$ cat src/rtl/teclado_pkg.sv
// Shared definitions for the PS/2 keyboard path: scan codes, key indices,
// decoder state type and frame length.
package teclado_pkg;

  // PS/2 frame: start, 8 data bits, odd parity, stop.
  localparam int unsigned FRAME_LEN = 11;

  // Prefix codes.
  localparam logic [7:0] SC_BREAK = 8'hF0;
  localparam logic [7:0] SC_EXT   = 8'hE0;

  // Normal (set 2) direction codes.
  localparam logic [7:0] SC_ARRIBA = 8'h1D;
  localparam logic [7:0] SC_ABAJO  = 8'h1B;
  localparam logic [7:0] SC_IZQ    = 8'h1C;
  localparam logic [7:0] SC_DER    = 8'h23;

  // Extended (E0-prefixed) direction codes: the arrow keys.
  localparam logic [7:0] SC_EXT_ARRIBA = 8'h75;
  localparam logic [7:0] SC_EXT_ABAJO  = 8'h72;
  localparam logic [7:0] SC_EXT_IZQ    = 8'h6B;
  localparam logic [7:0] SC_EXT_DER    = 8'h74;

  // Bit positions of the held key levels.
  localparam int unsigned KEY_ARRIBA = 0;
  localparam int unsigned KEY_ABAJO  = 1;
  localparam int unsigned KEY_IZQ    = 2;
  localparam int unsigned KEY_DER    = 3;

  typedef enum logic [1:0] {
    StIdle,
    StBrk,
    StExt,
    StExtBrk
  } dec_state_e;

  // One-hot key mask for a scan code; zero if the code is not a direction key.
  function automatic logic [3:0] key_mask(input logic [7:0] code, input logic ext);
    logic [3:0] m;
    m = '0;
    if (ext) begin
      case (code)
        SC_EXT_ARRIBA: m[KEY_ARRIBA] = 1'b1;
        SC_EXT_ABAJO:  m[KEY_ABAJO]  = 1'b1;
        SC_EXT_IZQ:    m[KEY_IZQ]    = 1'b1;
        SC_EXT_DER:    m[KEY_DER]    = 1'b1;
        default:       m = '0;
      endcase
    end else begin
      case (code)
        SC_ARRIBA: m[KEY_ARRIBA] = 1'b1;
        SC_ABAJO:  m[KEY_ABAJO]  = 1'b1;
        SC_IZQ:    m[KEY_IZQ]    = 1'b1;
        SC_DER:    m[KEY_DER]    = 1'b1;
        default:   m = '0;
      endcase
    end
    return m;
  endfunction

endpackage

$ cat src/rtl/teclado_ctrl_frame_rx.sv
// PS/2 frame receiver: synchronisers, falling-edge detect, shift register,
// bit counter, inactivity watchdog and frame checks.
// Optional: TECLADO_PARITY_CHECK_EN enables the odd-parity check on bit 9.
module ps2_frame_rx
  import teclado_pkg::*;
#(
  parameter int unsigned TIMEOUT_CYC = 50000
) (
  input  logic       clk,
  input  logic       rst,
  input  logic       ps2_clk,
  input  logic       ps2_dat,
  output logic [7:0] rx_byte,
  output logic       rx_valid,
  output logic       rx_err
);

  localparam int unsigned    WdW     = (TIMEOUT_CYC > 1) ? $clog2(TIMEOUT_CYC) : 1;
  localparam logic [WdW-1:0] WdLast  = WdW'(TIMEOUT_CYC - 1);
  localparam logic [3:0]     BitLast = 4'(FRAME_LEN - 1);

  logic clk_s1_q, clk_s2_q, clk_hist_q;
  logic dat_s1_q, dat_s2_q;
  logic fall;

  logic [3:0]           bit_cnt_q, bit_cnt_d;
  logic [FRAME_LEN-2:0] shift_q, shift_d;
  logic [WdW-1:0]       wd_q, wd_d;
  logic [7:0]           byte_q, byte_d;
  logic                 valid_q, valid_d;
  logic                 err_q, err_d;

  logic [FRAME_LEN-1:0] frame;
  logic                 frame_ok;

  // Synchronisers reset to 1 so an idle bus never looks like a fall.
  always_ff @(posedge clk) begin
    if (rst) begin
      clk_s1_q   <= 1'b1;
      clk_s2_q   <= 1'b1;
      clk_hist_q <= 1'b1;
      dat_s1_q   <= 1'b1;
      dat_s2_q   <= 1'b1;
    end else begin
      clk_s1_q   <= ps2_clk;
      clk_s2_q   <= clk_s1_q;
      clk_hist_q <= clk_s2_q;
      dat_s1_q   <= ps2_dat;
      dat_s2_q   <= dat_s1_q;
    end
  end

  assign fall = clk_hist_q & ~clk_s2_q;

  // Frame as it looks once the bit being sampled now is shifted in (LSB first).
  assign frame = {dat_s2_q, shift_q};

  // Start must be 0, stop must be 1; parity only when the check is built in.
  always_comb begin
    frame_ok = (frame[0] == 1'b0) && (frame[FRAME_LEN-1] == 1'b1);
`ifdef TECLADO_PARITY_CHECK_EN
    frame_ok = frame_ok && (^frame[9:1]);
`endif
  end

  // Receiver next state: shifting, frame completion and watchdog expiry.
  always_comb begin
    bit_cnt_d = bit_cnt_q;
    shift_d   = shift_q;
    wd_d      = wd_q;
    byte_d    = byte_q;
    valid_d   = 1'b0;
    err_d     = 1'b0;
    if (fall) begin
      // A fall always beats a coincident timeout.
      shift_d = frame[FRAME_LEN-1:1];
      wd_d    = '0;
      if (bit_cnt_q == BitLast) begin
        bit_cnt_d = '0;
        if (frame_ok) begin
          byte_d  = frame[8:1];
          valid_d = 1'b1;
        end else begin
          err_d = 1'b1;
        end
      end else begin
        bit_cnt_d = bit_cnt_q + 4'd1;
      end
    end else if (bit_cnt_q != '0) begin
      if (wd_q == WdLast) begin
        bit_cnt_d = '0;
        wd_d      = '0;
        err_d     = 1'b1;
      end else begin
        wd_d = wd_q + 1'b1;
      end
    end
  end

  // Receiver state and registered strobes.
  always_ff @(posedge clk) begin
    if (rst) begin
      bit_cnt_q <= '0;
      shift_q   <= '0;
      wd_q      <= '0;
      byte_q    <= '0;
      valid_q   <= 1'b0;
      err_q     <= 1'b0;
    end else begin
      bit_cnt_q <= bit_cnt_d;
      shift_q   <= shift_d;
      wd_q      <= wd_d;
      byte_q    <= byte_d;
      valid_q   <= valid_d;
      err_q     <= err_d;
    end
  end

  assign rx_byte  = byte_q;
  assign rx_valid = valid_q;
  assign rx_err   = err_q;

endmodule

$ cat src/rtl/teclado_ctrl.sv
// PS/2 keyboard sequencing controller: receives frames and decodes
// make/break/extended sequences into four held direction levels.
// Optional: TECLADO_PARITY_CHECK_EN (handled in the frame receiver).
module teclado_ctrl
  import teclado_pkg::*;
#(
  parameter int unsigned TIMEOUT_CYC = 50000
) (
  input  logic       Clock,
  input  logic       Reset,
  input  logic       ClockT,
  input  logic       DataT,
  output logic [7:0] ScanCode,
  output logic       ScanValid,
  output logic       FrameErr,
  output logic       mArriba,
  output logic       mAbajo,
  output logic       mIzq,
  output logic       mDer
);

  logic [7:0] rx_byte;
  logic       rx_valid;
  logic       rx_err;

  dec_state_e state_q, state_d;
  logic [3:0] keys_q, keys_d;

  ps2_frame_rx #(
    .TIMEOUT_CYC(TIMEOUT_CYC)
  ) u_rx (
    .clk     (Clock),
    .rst     (Reset),
    .ps2_clk (ClockT),
    .ps2_dat (DataT),
    .rx_byte (rx_byte),
    .rx_valid(rx_valid),
    .rx_err  (rx_err)
  );

  // Decoder state and key level registers.
  always_ff @(posedge Clock) begin
    if (Reset) begin
      state_q <= StIdle;
      keys_q  <= '0;
    end else begin
      state_q <= state_d;
      keys_q  <= keys_d;
    end
  end

  // Decoder next state; any frame error drops a pending prefix.
  always_comb begin
    state_d = state_q;
    if (rx_err) begin
      state_d = StIdle;
    end else if (rx_valid) begin
      unique case (state_q)
        StIdle: begin
          if (rx_byte == SC_BREAK) begin
            state_d = StBrk;
          end else if (rx_byte == SC_EXT) begin
            state_d = StExt;
          end
        end
        StBrk:    state_d = StIdle;
        StExt:    state_d = (rx_byte == SC_BREAK) ? StExtBrk : StIdle;
        StExtBrk: state_d = StIdle;
      endcase
    end
  end

  // Key updates: make sets, break clears; levels survive frame errors.
  always_comb begin
    keys_d = keys_q;
    if (rx_valid) begin
      unique case (state_q)
        StIdle:   keys_d = keys_q | key_mask(rx_byte, 1'b0);
        StBrk:    keys_d = keys_q & ~key_mask(rx_byte, 1'b0);
        StExt:    keys_d = keys_q | key_mask(rx_byte, 1'b1);
        StExtBrk: keys_d = keys_q & ~key_mask(rx_byte, 1'b1);
      endcase
    end
  end

  assign ScanCode  = rx_byte;
  assign ScanValid = rx_valid;
  assign FrameErr  = rx_err;
  assign mArriba   = keys_q[KEY_ARRIBA];
  assign mAbajo    = keys_q[KEY_ABAJO];
  assign mIzq      = keys_q[KEY_IZQ];
  assign mDer      = keys_q[KEY_DER];

endmodule

$ cat config.mk
export PLATFORM = asap7
export DESIGN_NAME = teclado_ctrl
export DESIGN_NICKNAME = d
export VERILOG_FILES = /design/src/rtl/teclado_pkg.sv /design/src/rtl/teclado_ctrl_frame_rx.sv /design/src/rtl/teclado_ctrl.sv
export SDC_FILE = /design/constraint.sdc
export NUM_CORES = 1
export LEC_CHECK = 0
export BUFFER_PORTS_ARGS = -buffer_cell BUFx2_ASAP7_75t_R
export CORE_MARGIN = 0.75
export CORE_UTILIZATION = 64
export CORNER = BC
export DETAILED_ROUTE_END_ITERATION = 7
export GPL_TIMING_DRIVEN = 0
export PLACE_DENSITY = 0.85
export SETUP_SLACK_MARGIN = 40.0
export SYNTH_ARGS = -nofsm -noshare
export SYNTH_HDL_FRONTEND = slang
export SYNTH_SLANG_ARGS = --single-unit
$ cat constraint.sdc
# times in ps, capacitances in fF
create_clock -name Clock -period 660 [get_ports Clock]
set_clock_uncertainty 20 [all_clocks]
set_input_delay 99 -clock Clock [delete_from_list [all_inputs] [get_ports Clock]]
set_output_delay 99 -clock Clock [all_outputs]
set_load 5 [all_outputs]
$ cat asap7_excerpts/config.mk
# Excerpt of asap7/config.mk
# A value set with ?= is a default, which the design's own settings replace.
export DONT_USE_CELLS          = *x1p*_ASAP7* *xp*_ASAP7*
export DONT_USE_CELLS          += SDF* ICG*
export IO_PLACER_H             ?= M4
export IO_PLACER_V             ?= M5
export MIN_ROUTING_LAYER       ?= M2
export MIN_CLK_ROUTING_LAYER   ?= M4
export MAX_ROUTING_LAYER       ?= M7
$ cat asap7_excerpts/tech.lef
# Excerpt of asap7/lef/asap7_tech_1x_201209.lef
LAYER M1
  TYPE ROUTING ;
  DIRECTION VERTICAL ;
  PITCH 0.036 ;
  WIDTH 0.018 ;
END M1
LAYER M2
  TYPE ROUTING ;
  DIRECTION HORIZONTAL ;
  WIDTH 0.018 ;
  PITCH 0.045 0.036 ;
END M2
LAYER M3
  TYPE ROUTING ;
  DIRECTION VERTICAL ;
  PITCH 0.036 ;
  WIDTH 0.018 ;
END M3
LAYER M4
  TYPE ROUTING ;
  DIRECTION HORIZONTAL ;
  PITCH 0.048 ;
  WIDTH 0.024 ;
END M4
LAYER M5
  TYPE ROUTING ;
  DIRECTION VERTICAL ;
  PITCH 0.048 ;
  WIDTH 0.024 ;
END M5
LAYER M6
  TYPE ROUTING ;
  DIRECTION HORIZONTAL ;
  PITCH 0.064 ;
  WIDTH 0.032 ;
END M6
LAYER M7
  TYPE ROUTING ;
  DIRECTION VERTICAL ;
  PITCH 0.064 ;
  WIDTH 0.032 ;
  TYPE ROUTING ;
  DIRECTION VERTICAL ;
END M7
# Excerpt of asap7/lef/asap7sc7p5t_28_R_1x_220121a.lef
SITE asap7sc7p5t
  CLASS CORE ;
  SIZE 0.054 BY 0.270 ;
END asap7sc7p5t
$ cat asap7_excerpts/setRC.tcl
# Excerpt of asap7/setRC.tcl
# kohm/um and fF/um, for estimates until the routed wires are extracted.
set_layer_rc -layer M2 -resistance 4.62311E-02 -capacitance 1.84542E-01
set_layer_rc -layer M3 -resistance 3.63251E-02 -capacitance 1.53955E-01
set_layer_rc -layer M4 -resistance 2.03083E-02 -capacitance 1.89434E-01
set_layer_rc -layer M5 -resistance 1.93005E-02 -capacitance 1.71593E-01
set_layer_rc -layer M6 -resistance 1.18619E-02 -capacitance 1.76146E-01
set_layer_rc -layer M7 -resistance 1.25311E-02 -capacitance 1.47030E-01
set_wire_rc -signal -resistance 3.23151E-02 -capacitance 1.73323E-01
set_wire_rc -clock -resistance 5.13971E-02 -capacitance 1.44549E-01
$ cat asap7_excerpts/cells.lib
/* An excerpt, not the whole library; the values are those that the flow read. It holds, for a
   selection of cell families, the type with the most instances after synthesis of run 1. Some cells
   of the worst setup path after synthesis of run 1 are included. Some of that path's arcs have
   their delay table, with only the index points near the path's slews and loads. Where several
   tables fit an arc's edges, the slowest sets its delay; tables that set no delay on this path are
   left out. Units and nominal conditions, the same in each file, are given once. Other cells,
   attributes and tables are omitted. */
/* asap7/lib/NLDM/asap7sc7p5t_AO_RVT_FF_nldm_211120.lib.gz */
library (asap7sc7p5t_AO_RVT_FF_nldm_211120) {
  delay_model : table_lookup;
  capacitive_load_unit (1,ff);
  leakage_power_unit : "1pW";
  time_unit : "1ps";
  voltage_unit : "1V";
  nom_temperature : 0;
  nom_voltage : 0.77;
  operating_conditions (PVT_0P77V_0C) {
    process : 1;
    temperature : 0;
    voltage : 0.77;
  }
  lu_table_template (delay_template_7x7_x1) {
    variable_1 : input_net_transition;
    variable_2 : total_output_net_capacitance;
  }
  cell (AO32x1_ASAP7_75t_R) {
    area : 0.11664;
    pin (Y) {
      direction : output;
      function : "(A1 * A2 * A3) + (B1 * B2)";
      timing () {
        related_pin : "B1";
        timing_sense : positive_unate;
        timing_type : combinational;
        when : "(A1 * A2 * !A3 * B2)";
        cell_rise (delay_template_7x7_x1) {
          index_1 ("10, 20");
          index_2 ("0.72, 1.44");
          values ( \
            "18.3232, 21.0975", \
            "20.9916, 23.7609" \
          );
        }
      }
    }
    pin (A1) {
      direction : input;
      capacitance : 0.555933;
      rise_capacitance : 0.551033;
      fall_capacitance : 0.555933;
    }
    pin (A2) {
      direction : input;
      capacitance : 0.469737;
      rise_capacitance : 0.469737;
      fall_capacitance : 0.466388;
    }
    pin (A3) {
      direction : input;
      capacitance : 0.517448;
      rise_capacitance : 0.517448;
      fall_capacitance : 0.513832;
    }
    pin (B1) {
      direction : input;
      capacitance : 0.485909;
      rise_capacitance : 0.485159;
      fall_capacitance : 0.485909;
    }
    pin (B2) {
      direction : input;
      capacitance : 0.443089;
      rise_capacitance : 0.443089;
      fall_capacitance : 0.437955;
    }
  }
}
/* asap7/lib/NLDM/asap7sc7p5t_INVBUF_RVT_FF_nldm_220122.lib.gz */
library (asap7sc7p5t_INVBUF_RVT_FF_nldm_211120) {
  lu_table_template (delay_template_7x7_x1) {
    variable_1 : input_net_transition;
    variable_2 : total_output_net_capacitance;
  }
  cell (BUFx2_ASAP7_75t_R) {
    area : 0.0729;
    pin (Y) {
      direction : output;
      function : "A";
      timing () {
        related_pin : "A";
        timing_sense : positive_unate;
        timing_type : combinational;
        cell_fall (delay_template_7x7_x1) {
          index_1 ("5, 10, 20");
          index_2 ("5.76, 11.52");
          values ( \
            "19.421, 26.363", \
            "21.0313, 27.9712", \
            "24.1683, 31.066" \
          );
        }
      }
    }
    pin (A) {
      direction : input;
      capacitance : 0.577042;
      rise_capacitance : 0.577042;
      fall_capacitance : 0.576706;
    }
  }
  cell (INVx1_ASAP7_75t_R) {
    area : 0.04374;
    leakage_power () {
      value : 32.6162;
    }
    pin (Y) {
      direction : output;
      function : "!A";
      timing () {
        related_pin : "A";
        timing_sense : negative_unate;
        timing_type : combinational;
        cell_rise (delay_template_7x7_x1) {
          index_1 ("20, 40");
          index_2 ("2.88, 5.76, 11.52");
          values ( \
            "16.0743, 23.6779, 38.7117", \
            "21.4407, 30.6086, 45.8807" \
          );
        }
      }
    }
    pin (A) {
      direction : input;
      capacitance : 0.683716;
      rise_capacitance : 0.683678;
      fall_capacitance : 0.683716;
    }
  }
}
/* asap7/lib/NLDM/asap7sc7p5t_OA_RVT_FF_nldm_211120.lib.gz */
library (asap7sc7p5t_OA_RVT_FF_nldm_211120) {
  cell (OA211x2_ASAP7_75t_R) {
    area : 0.11664;
    leakage_power () {
      value : 109.87;
    }
    pin (Y) {
      direction : output;
      function : "(A1 * B * C) + (A2 * B * C)";
    }
    pin (A1) {
      direction : input;
      capacitance : 0.541166;
      rise_capacitance : 0.536639;
      fall_capacitance : 0.541166;
    }
    pin (A2) {
      direction : input;
      capacitance : 0.570419;
      rise_capacitance : 0.570067;
      fall_capacitance : 0.570419;
    }
    pin (B) {
      direction : input;
      capacitance : 0.437017;
      rise_capacitance : 0.437017;
      fall_capacitance : 0.430291;
    }
    pin (C) {
      direction : input;
      capacitance : 0.447261;
      rise_capacitance : 0.447261;
      fall_capacitance : 0.439142;
    }
  }
}
/* asap7/lib/NLDM/asap7sc7p5t_SIMPLE_RVT_FF_nldm_211120.lib.gz */
library (asap7sc7p5t_SIMPLE_RVT_FF_nldm_250407) {
  lu_table_template (delay_template_7x7) {
    variable_1 : input_net_transition;
    variable_2 : total_output_net_capacitance;
  }
  cell (AND2x2_ASAP7_75t_R) {
    area : 0.08748;
    pin (Y) {
      direction : output;
      function : "(A * B)";
      timing () {
        related_pin : "A";
        timing_sense : positive_unate;
        timing_type : combinational;
        cell_rise (delay_template_7x7) {
          index_1 ("20, 40");
          index_2 ("5.76, 11.52, 23.04");
          values ( \
            "24.2429, 32.1739, 47.51", \
            "26.8813, 34.9042, 50.2666" \
          );
        }
      }
    }
    pin (A) {
      direction : input;
      capacitance : 0.565527;
      rise_capacitance : 0.565527;
      fall_capacitance : 0.554236;
    }
    pin (B) {
      direction : input;
      capacitance : 0.577011;
      rise_capacitance : 0.576139;
      fall_capacitance : 0.577011;
    }
  }
  cell (AND3x1_ASAP7_75t_R) {
    area : 0.08748;
    cell_leakage_power : 64.4823;
    leakage_power () {
      value : 64.4823;
    }
    pin (Y) {
      direction : output;
      function : "(A * B * C)";
    }
    pin (A) {
      direction : input;
      capacitance : 0.653322;
      rise_capacitance : 0.652422;
      fall_capacitance : 0.653322;
    }
    pin (B) {
      direction : input;
      capacitance : 0.612447;
      rise_capacitance : 0.612447;
      fall_capacitance : 0.601276;
    }
    pin (C) {
      direction : input;
      capacitance : 0.645417;
      rise_capacitance : 0.645417;
      fall_capacitance : 0.633478;
    }
  }
  cell (NAND2x1_ASAP7_75t_R) {
    area : 0.08748;
    cell_leakage_power : 73.0228;
    leakage_power () {
      value : 73.0228;
    }
    pin (Y) {
      direction : output;
      function : "(!A) + (!B)";
    }
    pin (A) {
      direction : input;
      capacitance : 1.07898;
      rise_capacitance : 1.07898;
      fall_capacitance : 1.04531;
    }
    pin (B) {
      direction : input;
      capacitance : 1.08055;
      rise_capacitance : 1.07894;
      fall_capacitance : 1.08055;
    }
  }
}
/* asap7/lib/NLDM/asap7sc7p5t_SEQ_RVT_FF_nldm_220123.lib */
library (asap7sc7p5t_SEQ_RVT_FF_nldm_220123) {
  cell (DFFHQNx1_ASAP7_75t_R) {
    area : 0.2916;
    leakage_power () {
      value : 150.698;
    }
    pin (QN) {
      direction : output;
      function : "IQN";
    }
    pin (CLK) {
      direction : input;
      capacitance : 0.52201;
      rise_capacitance : 0.517449;
      fall_capacitance : 0.52201;
    }
    pin (D) {
      direction : input;
      capacitance : 0.62135;
      rise_capacitance : 0.62135;
      fall_capacitance : 0.619256;
    }
    ff (IQN,IQNN) {
      clocked_on : "CLK";
      next_state : "!D";
    }
  }
}
-- The excerpt's cells in the synthesized netlist of run 1
- instances and area (cell ; number ; total area (sq um)):
    DFFHQNx1 ; 51 ; 14.872
    INVx1 ; 33 ; 1.443
    NAND2x1 ; 32 ; 2.799
    OA211x2 ; 22 ; 2.566
    AND3x1 ; 22 ; 1.925
    BUFx2 ; 9 ; 0.656
    AND2x2 ; 8 ; 0.700
    AO32x1 ; 3 ; 0.350
    other types (24) ; 87 ; 9.390
    all cells ; 267 ; 34.700

-- Slew, load and delay along the worst setup path after synthesis of run 1
Ideal clock, no wire load.
- kind: input -> register
- arrival at the input port: 99.0 ps
- arc by arc (cell ; timing arc ; edge in and out ; input slew (ps) ; load capacitance (fF) ; arc delay (ps) ; arrival at the output (ps)):
    BUFx2 ; A -> Y ; fall -> fall ; 0.0 ; 6.97 ; 19.3 ; 118.3
    INVx1 ; A -> Y ; fall -> rise ; 20.2 ; 3.06 ; 16.6 ; 134.9
    AND2x2 ; A -> Y ; rise -> rise ; 22.3 ; 6.17 ; 25.1 ; 160.0
    OA21x2 ; B -> Y ; rise -> rise ; 22.8 ; 4.23 ; 23.9 ; 183.9
    AO32x1 ; B1 -> Y ; rise -> rise ; 16.9 ; 0.62 ; 19.8 ; 203.7
- arrival time: 203.7 ps
- data required time: 624.6 ps
- setup slack: 420.9 ps

==> results of run 1 <==
[final cells by class]
class	instances	share of cell area [%]
plain buffers	13	2.94
multi-input cells	170	45.2
well taps	54	4.13
flip-flops and latches	51	39.0
clock buffers	7	1.87
repair buffers	16	3.06
inverters	33	3.78
[stage by stage]
step | util [%] | hold WS (ps)
CTS | 71.3 | 12.3
global placement | 69.9 | 10.6
global route | 71.3 | 13.4
finish | 71.3 | 12.2
floorplan | - | 10.4
detailed placement | 69.9 | 11.2
[flip-flops by register name, indices dropped and copies added, names as in the netlist]
signal and flops:
state_q 2, u_rx.bit_cnt_q 4, keys_q 4, u_rx.rx_byte 8, u_rx.clk_hist_q 1, u_rx.rx_err 1
u_rx.dat_s1_q 1, u_rx.clk_s2_q 1, u_rx.dat_s2_q 1, u_rx.wd_q 16, u_rx.clk_s1_q 1, u_rx.shift_q 10
u_rx.rx_valid 1
[path summary, 6_finish.rpt]
path / startpoint / endpoint / slack [ps] / cells after the start
min: u_rx.clk_s1_q / u_rx.clk_s2_q / 12 / 1
max: u_rx.rx_valid / ScanValid / 398 / 3
max reg2reg: u_rx.wd_q[3] / u_rx.wd_q[11] / 418 / 6
min reg2reg: u_rx.clk_s1_q / u_rx.clk_s2_q / 12 / 1
[per-layer routing]
metal	vias to the layer above	global-route usage, %
M4	15	2.75
M7	-	0
M2	1248	21.2
M3	121	18.1
M5	0	1.94
M1	973	-
M6	0	0
[report_power, final]
part	switching, mW	internal [mW]	total [mW]
clock network	0.0355	0.0243	0.0598
logic	0.00588	0.00523	0.0111
registers	0.00138	0.118	0.120
total	0.0428	0.148	0.191
[placed cells by master, fill, tap and decap left out, drive strengths merged]
| master | instances |
|---|---|
| AND2 | 8 |
| AND3 | 22 |
| AND4 | 6 |
| AND5 | 1 |
| AO21 | 12 |
| AO22 | 1 |
| AO32 | 3 |
| AOI21 | 1 |
| AOI211 | 3 |
| BUF | 36 |
| DFFHQN | 51 |
| INV | 33 |
| NAND2 | 32 |
| NOR2 | 5 |
| NOR3 | 1 |
| OA21 | 4 |
| OA211 | 22 |
| OA22 | 1 |
| OAI21 | 5 |
| OR2 | 10 |
| OR3 | 14 |
| OR4 | 8 |
| OR5 | 7 |
| XNOR2 | 1 |
| XOR2 | 3 |
[cells by family after synthesis]
family / count (synthesis) / synth area share [%]
xor+xnor: 4 / 1.85
buf+inv: 46 / 7.39
compound gates: 52 / 16.9
simple gates: 114 / 31.0
flops: 51 / 42.9
==> impl_metrics.csv, run 1 <==
group,metric,value,unit
placement,hpwl,409,µm
die,rows,27,
timing,fin_setup_tns,0,ps
setup_path,end_kind,"primary output",
pwr,leakage,25.0,nW
clock_tree,cts_resized,0,
synthesis,synth.most_common_cell,"DFFHQNx1",
pwr,finalPower,0.191,mW
outcome,status,"complete, no violations",
drt,wl_m3,270,µm
drt,routed-via-count,2357,
timing,final.setup.worst_slack,398,ps
final_layout,syn_to_final_growth,9.96,%
die,core-area,53.5,µm²
clock_tree,clock-sinks,51,
final_layout,nets,294,
clock_tree,cts_buffers,5,
placement,place_area,37.4,µm²
synthesis,syn_area,34.7,µm²
synthesis,ys_seq_area_share,42.9,%
drt,firstDrtPassIters,4,
die,num_io_pins,18,
setup_path,critPathBufInv,3,
synthesis,synth_warnings,1,
timing,slew_viol_final,0,
placement,port_buffers,16,
clock_tree,cts_tree,"built",
clock_tree,clkLatencyLatePin,41,ps
drt,wl_m2,220,µm
final_layout,multi_input_comb_area,17.3,µm²
final_layout,diodes,0,
synthesis,synth_area_leaders,"DFFHQNx1 (43%), NAND2x1 (8.1%), OA211x2 (7.4%)",
synthesis,syn_avg_cell_area,0.130,µm²
placement,place_ws,407,ps
synthesis,synth_area_leader_cell,"DFFHQNx1",
final_layout,fillCellCount,306,
clock_tree,cts_setup_buffers,0,
synthesis,syn_inst,267,
drt,dr_wl_m4,40,µm
final_layout,layout.cells.non_filler,344,
drt,wl_per_cell,1.57,µm
flow_run,cap_violations,0,
synthesis,ys_ff_latch,51,
die,die_w,8.86,µm
synthesis,async_flop_share,0,%
final_layout,drive_above_1_share,31.4,%
global_route,overflow,0,
global_route,track_usage,9.08,%
die,dieHeight,8.86,µm
timing,finalHoldViolCount,0,
timing,period_minus_slack,262,ps
drt,drc,0,
placement,gp_congestion,0.609,
pwr,power.density,4990,nW/µm²
final_layout,final_cell_area,38.2,µm²
final_layout,seqCellArea,14.9,µm²
setup_path,crit_required,541,ps
setup_path,crit_top_cell,"BUFx2",
setup_path,critPathTopFamily,"buffers and inverters",
drt,maxUsedRoutingLayer,"M5",
global_route,grt_first_pass_wirelength,924,µm
min_path,hold_class,"reg -> reg",
drt,antenna_left,0,
timing,tightest_slew,49.2,ps
synthesis,synth_commonest_cells,"DFFHQNx1 (51), INVx1 (33), NAND2x1 (32)",
setup_path,slowest_stage,"DFFHQNx1",
clock_tree,htreeDepth,2,
clock_tree,postCtsHoldBufs,0,
die,die_area,78.6,µm²
drt,wirelength,541,µm
timing,slew_headroom,84.6,%
clock_tree,clk_pin_slew_worst_paths,32,ps
placement,dp.cells,337,
timing,fmax,3.81,GHz
setup_path,cpPeakStageDelay,40,ps
pwr,ir_drop,1.66,mV
setup_path,cp_cell_sequence,"BUFx2, INVx1, BUFx2",
global_route,grt_max_degree,15,
setup_path,cp-start-kind,"flop",
drt,first_iter_violations,51,
synthesis,yosysUniqueCellTypes,32,
timing,period_share,39.8,%
synthesis,syn_nets,271,
drt,vias_per_cell,6.85,
synthesis,ys.flop_type,"DFFHQNx1",
timing,finalSetupViolations,0,
global_route,grt_pass1_vias,2161,
setup_path,crit_fanout,9,
clock_tree,clockBufferDepth,2,
setup_path,cp.arrival,143,ps
synthesis,synth_top_area_share,42.9,%
timing,rsz0062_at_grt,"false",
clock_tree,cts_root_buf,"BUFx2",
die,start_util,64.8,%
setup_path,critPathKind,"reg -> out",
Power figures use the tool's default switching activity.
==> inputs of run 2 (changes only) <==
--- a/config.mk
+++ b/config.mk
@@ -7,11 +7,11 @@
 export LEC_CHECK = 0
 export BUFFER_PORTS_ARGS = -buffer_cell BUFx2_ASAP7_75t_R
 export CORE_MARGIN = 0.75
-export CORE_UTILIZATION = 64
+export CORE_UTILIZATION = 54
 export CORNER = BC
 export DETAILED_ROUTE_END_ITERATION = 7
 export GPL_TIMING_DRIVEN = 0
-export PLACE_DENSITY = 0.85
+export PLACE_DENSITY = 0.77
 export SETUP_SLACK_MARGIN = 40.0
 export SYNTH_ARGS = -nofsm -noshare
 export SYNTH_HDL_FRONTEND = slang
==> constraint.sdc (replaced) <==
# times in ps, capacitances in fF
create_clock -name Clock -period 220 [get_ports Clock]
set_clock_uncertainty 20 [all_clocks]
set_input_delay 33 -clock Clock [delete_from_list [all_inputs] [get_ports Clock]]
set_output_delay 33 -clock Clock [all_outputs]
set_load 5 [all_outputs]
==> run 2 against run 1 <==
First-iteration DRC count is 12% higher. Design area is 13% higher. Sequential power grew to 3.0 times the previous value. Global-route usage is 0.56 points lower. Critical path depth is 4 higher. Die area is 15% higher. Hold slack worse by 2.6 ps. Combinational power grew to 3.7 times the previous value. Clock power grew to 3.1 times the previous value. Largest cell class unchanged. Clock-buffer cell count stayed put.
==> impl_metrics.csv, run 2 (synthesis gave the netlist of run 1 again) <==
group,metric,value,unit
final_layout,diodes,0,
timing,fmax,4.56,GHz
placement,dp.cells,341,
die,die_area,90.6,µm²
timing,period_share,99.7,%
final_layout,regMostFlops,"u_rx.wd_q",
global_route,grt_first_pass_wirelength,1000,µm
final_layout,nets,332,
drt,antenna_left,0,
final_layout,fillCellCount,337,
placement,gp_congestion,0.560,
timing,tightest_slew,44.4,ps
drt,wl_m3,316,µm
die,start_util,55.5,%
die,die_w,9.52,µm
final_layout,drive_above_1_share,46.2,%
setup_path,crit_required,233,ps
final_layout,syn_to_final_growth,24.3,%
setup_path,slowest_stage,"DFFHQNx1",
clock_tree,cts_tree,"built",
placement,place_area,37.8,µm²
setup_path,cpPeakStageDelay,42,ps
global_route,grt_max_degree,16,
timing,slew_viol_final,0,
flow_run,cap_violations,0,
final_layout,mostFrequentLayoutCell,"DFFHQNx1",
final_layout,layout_common_cells,"DFFHQNx1 (45), BUFx3 (30), NAND2x1 (30)",
drt,drc,0,
global_route,track_usage,8.53,%
drt,vias_per_cell,6.55,
placement,port_buffers,16,
setup_path,end_kind,"flop",
setup_path,cp-start-kind,"flop",
setup_path,critPathBufInv,2,
drt,dr_wl_m4,50,µm
placement,place_ws,-12.9,ps
timing,period_minus_slack,219,ps
drt,wl_m2,226,µm
clock_tree,cts_root_buf,"BUFx2",
placement,hpwl,400,µm
drt,routed-via-count,2535,
timing,finalHoldViolCount,0,
drt,wl_per_cell,1.55,µm
final_layout,final_cell_area,43.1,µm²
timing,slew_headroom,86.1,%
clock_tree,clk_pin_slew_worst_paths,34,ps
die,core-area,62.6,µm²
final_layout,layout.core_utilization,68.9,%
drt,wirelength,601,µm
timing,hold_slack,9.62,ps
setup_path,critPathTopFamily,"simple AND/OR/NAND/NOR gates",
clock_tree,clkLatencyLatePin,42,ps
die,num_io_pins,18,
setup_path,crit_fanout,5,
timing,final.setup.worst_slack,0.672,ps
timing,finalSetupViolations,0,
setup_path,critPathKind,"reg -> reg",
clock_tree,htreeDepth,2,
clock_tree,cts_buffers,5,
global_route,grt_pass1_vias,2353,
clock_tree,clock-sinks,51,
timing,rsz0062_at_grt,"true",
setup_path,cp_cell_sequence,"BUFx6f, AND4x2, OR4x2, BUFx6f, OR3x2, OR3x4, AOI21x1",
die,rows,29,
final_layout,layout.cells.non_filler,387,
clock_tree,clockBufferDepth,2,
pwr,leakage,32.6,nW
drt,first_iter_violations,57,
min_path,hold_class,"in -> reg",
pwr,power.density,13600,nW/µm²
global_route,overflow,0,
setup_path,crit_top_cell,"BUFx6f",
pwr,ir_drop,3.28,mV
outcome,status,"complete, no violations",
die,dieHeight,9.52,µm
setup_path,cp.arrival,233,ps
final_layout,largest_register_ffs,16,
drt,firstDrtPassIters,3,
-- run 2: cell types whose count changed in the layout (fill, tap and decap cells not counted), moves of 6 or more --
cell and delta:
BUFx3 +28, BUFx6f +12, DFFHQNx1 -6, DFFHQNx2 +6, INVx1 -10, INVx2 +8
-- run 2: final timing paths --
path / start / endpoint / slack, ps / cells after the start
worst max-delay path: u_rx.bit_cnt_q[0] / u_rx.rx_err / 0.7 / 7
worst min-delay path: Reset / u_rx.rx_err / 10 / 4
worst min register to register: u_rx.dat_s1_q / u_rx.dat_s2_q / 12 / 1
worst max register to register: u_rx.bit_cnt_q[0] / u_rx.rx_err / 0.7 / 7
-- run 2: layer usage --
metal | up-vias | share of wire (%) | GRT usage (%)
M7 | - | 0 | 0
M6 | 0 | 0 | 0
M5 | 0 | 1.2 | 1.63
M4 | 10 | 8.3 | 2.48
M3 | 132 | 53 | 18.2
M2 | 1343 | 38 | 18.9
M1 | 1050 | - | -
-- run 2: area by class of cell --
cell class	instances	area (µm²)	area share [%]
Tap cell	58	1.69	3.92
Sequential cell	51	15.0	34.7
Inverter	33	1.65	3.82
Multi-Input combinational cell	170	17.7	41.0
Timing Repair Buffer	54	4.99	11.6
Clock buffer	7	0.714	1.66
Buffer	13	1.36	3.14
Clock inverter	1	0.0729	0.169
-- run 2: timing repair --
action,in CTS,in global routing
setup buffers,20,8
hold buffers,8,0
setup endpoints to repair,42,44
pin swaps,11,11
endpoints found under the hold margin,5,0
gates cloned,2,0
gates resized for setup,20,26
-- run 2: metrics by stage --
step,setup TNS (ps),power (mW)
3_3_place_gp,-48.2,0.405
2_1_floorplan,-0.226,0.401
3_5_place_dp,-41.8,0.406
6_report,0,0.587
4_1_cts,0,0.587
5_1_grt,-18.3,0.601
-- run 2: worst min-delay path, delay by kind of cell --
kind,cells,cell delay (ps)
buffers and inverters,3,46
AO/OA/AOI/OAI,1,6
-- run 2: report_power, final --
| part | total (mW) | switching (mW) | internal (mW) |
|---|---|---|---|
| combinational | 0.0411 | 0.0200 | 0.0211 |
| sequential | 0.359 | 0.00412 | 0.355 |
| clock | 0.187 | 0.111 | 0.0757 |
| total | 0.587 | 0.136 | 0.451 |
==> inputs of run 3 (changes only) <==
--- a/config.mk
+++ b/config.mk
@@ -9,6 +9,7 @@
 export CORE_MARGIN = 0.75
 export CORE_UTILIZATION = 54
 export CORNER = BC
+export CTS_BUF_LIST = BUFx8_ASAP7_75t_R BUFx16f_ASAP7_75t_R
 export DETAILED_ROUTE_END_ITERATION = 7
 export GPL_TIMING_DRIVEN = 0
 export PLACE_DENSITY = 0.77
==> run 3 against run 2 <==
Design area fell by 2.2%. Via count fell by 2.0%. Sequential share of layout area rose by 0.84 points. Die area did not move. Critical path type unchanged. Critical endpoint is now u_rx.bit_cnt_q[3]. Largest cell class unchanged.
==> impl_metrics.csv, run 3 (synthesis gave the netlist of run 1 again) <==
group,metric,value,unit
final_layout,layout.core_utilization,67.4,%
clock_tree,clockBufferDepth,2,
placement,place_ws,-12.9,ps
drt,routed-via-count,2484,
clock_tree,htreeDepth,2,
final_layout,nets,323,
timing,final.setup.worst_slack,3.05,ps
clock_tree,cts_tree,"built",
pwr,leakage,31.0,nW
final_layout,layout_common_cells,"DFFHQNx1 (43), NAND2x1 (31), BUFx2 (27)",
drt,first_iter_violations,49,
clock_tree,cts_buffers,5,
final_layout,layout.cells.non_filler,378,
timing,slew_headroom,84.5,%
clock_tree,clock-sinks,51,
final_layout,drive_above_1_share,44.7,%
setup_path,critPathKind,"reg -> reg",
placement,gp_congestion,0.560,
setup_path,crit_required,238,ps
final_layout,largest_register_ffs,16,
global_route,grt_pass1_vias,2319,
final_layout,final_cell_area,42.2,µm²
outcome,status,"complete, no violations",
die,num_io_pins,18,
setup_path,cp-start-kind,"flop",
min_path,hold_class,"reg -> reg",
pwr,ir_drop,5.93,mV
clock_tree,cts_root_buf,"BUFx8",
drt,drc,0,
die,core-area,62.6,µm²
die,start_util,55.5,%
global_route,grt_max_degree,16,
timing,fmax,4.61,GHz
timing,hold_slack,10.9,ps
die,rows,29,
global_route,grt_first_pass_wirelength,989,µm
global_route,track_usage,8.45,%
final_layout,diodes,0,
timing,rsz0062_at_grt,"true",
timing,finalHoldViolCount,0,
pwr,power.density,15200,nW/µm²
drt,firstDrtPassIters,2,
die,die_area,90.6,µm²
global_route,overflow,0,
clock_tree,clkLatencyLatePin,38,ps
setup_path,crit_fanout,7,
clock_tree,clk_pin_slew_worst_paths,16,ps
placement,place_area,37.8,µm²
flow_run,cap_violations,0,
placement,port_buffers,16,
setup_path,end_kind,"flop",
timing,slew_viol_final,0,
timing,tightest_slew,49.7,ps
drt,vias_per_cell,6.57,
timing,period_minus_slack,217,ps
placement,dp.cells,341,
final_layout,regMostFlops,"u_rx.wd_q",
pwr,finalPower,0.642,mW
final_layout,mostFrequentLayoutCell,"DFFHQNx1",
die,dieHeight,9.52,µm
placement,hpwl,400,µm
setup_path,cp.arrival,235,ps
timing,period_share,98.6,%
final_layout,syn_to_final_growth,21.6,%
drt,antenna_left,0,
die,die_w,9.52,µm
drt,wirelength,596,µm
timing,finalSetupViolations,0,
timing,fin_setup_tns,0,ps
drt,wl_per_cell,1.58,µm
## run 3: changes by cell type in the layout (fill, tap and decap cells not counted), moves of 2 or more
cell,change
INVx4,-2
BUFx8,+6
DFFHQNx2,+2
DFFHQNx1,-2
INVx2,+2
BUFx6f,-7
BUFx3,-7
## run 3: final cells by class
class                           count  area, µm²
Fill cell                         335       20.4
Timing Repair Buffer               45       3.82
Tap cell                           58       1.69
Multi-Input combinational cell    170       17.6
Clock inverter                      2      0.131
Buffer                             13       1.30
Sequential cell                    51       15.0
Inverter                           33       1.57
Clock buffer                        6       1.05
## run 3: metal layers
| metal | up-vias | global-route usage (%) | wire, µm |
|---|---|---|---|
| M5 | 0 | 1.92 | 8 |
| M7 | - | 0 | 0 |
| M6 | 0 | 0 | 0 |
| M1 | 1032 | - | - |
| M3 | 123 | 18.3 | 308 |
| M2 | 1314 | 18.4 | 230 |
| M4 | 15 | 2.16 | 48 |
## run 3: power breakdown
group	switching (mW)	leakage, nW	internal, mW
clock network	0.115	0.995	0.128
logic	0.0193	21.4	0.0196
registers	0.00400	8.61	0.357
## run 3: worst paths after layout
| kind | start | endpoint | slack, ps | cells after the start |
|---|---|---|---|---|
| setup / recovery | u_rx.bit_cnt_q[0] | u_rx.bit_cnt_q[3] | 3 | 7 |
| hold / removal | u_rx.clk_s1_q | u_rx.clk_s2_q | 11 | 1 |
| setup reg to reg | u_rx.bit_cnt_q[0] | u_rx.bit_cnt_q[3] | 3 | 7 |
| hold reg to reg | u_rx.clk_s1_q | u_rx.clk_s2_q | 11 | 1 |
## run 3: what timing repair did
| item | CTS | global route |
|---|---|---|
| hold buffers | 4 | 2 |
| setup endpoints to repair | 32 | 35 |
| setup buffers | 16 | 5 |
| cloned | 2 | 0 |
| endpoints found under the hold margin | 4 | 2 |
| gates resized for setup | 13 | 12 |
| pin swaps | 10 | 15 |
## run 3: worst max-delay path, cell delays in order, from the launching register on
cell and delay (ps):
DFFHQNx1 39, BUFx6f 15, AND4x2 14, OR4x2 35, BUFx6f 16, OR3x2 26, OA21x2 26, AO32x1 25
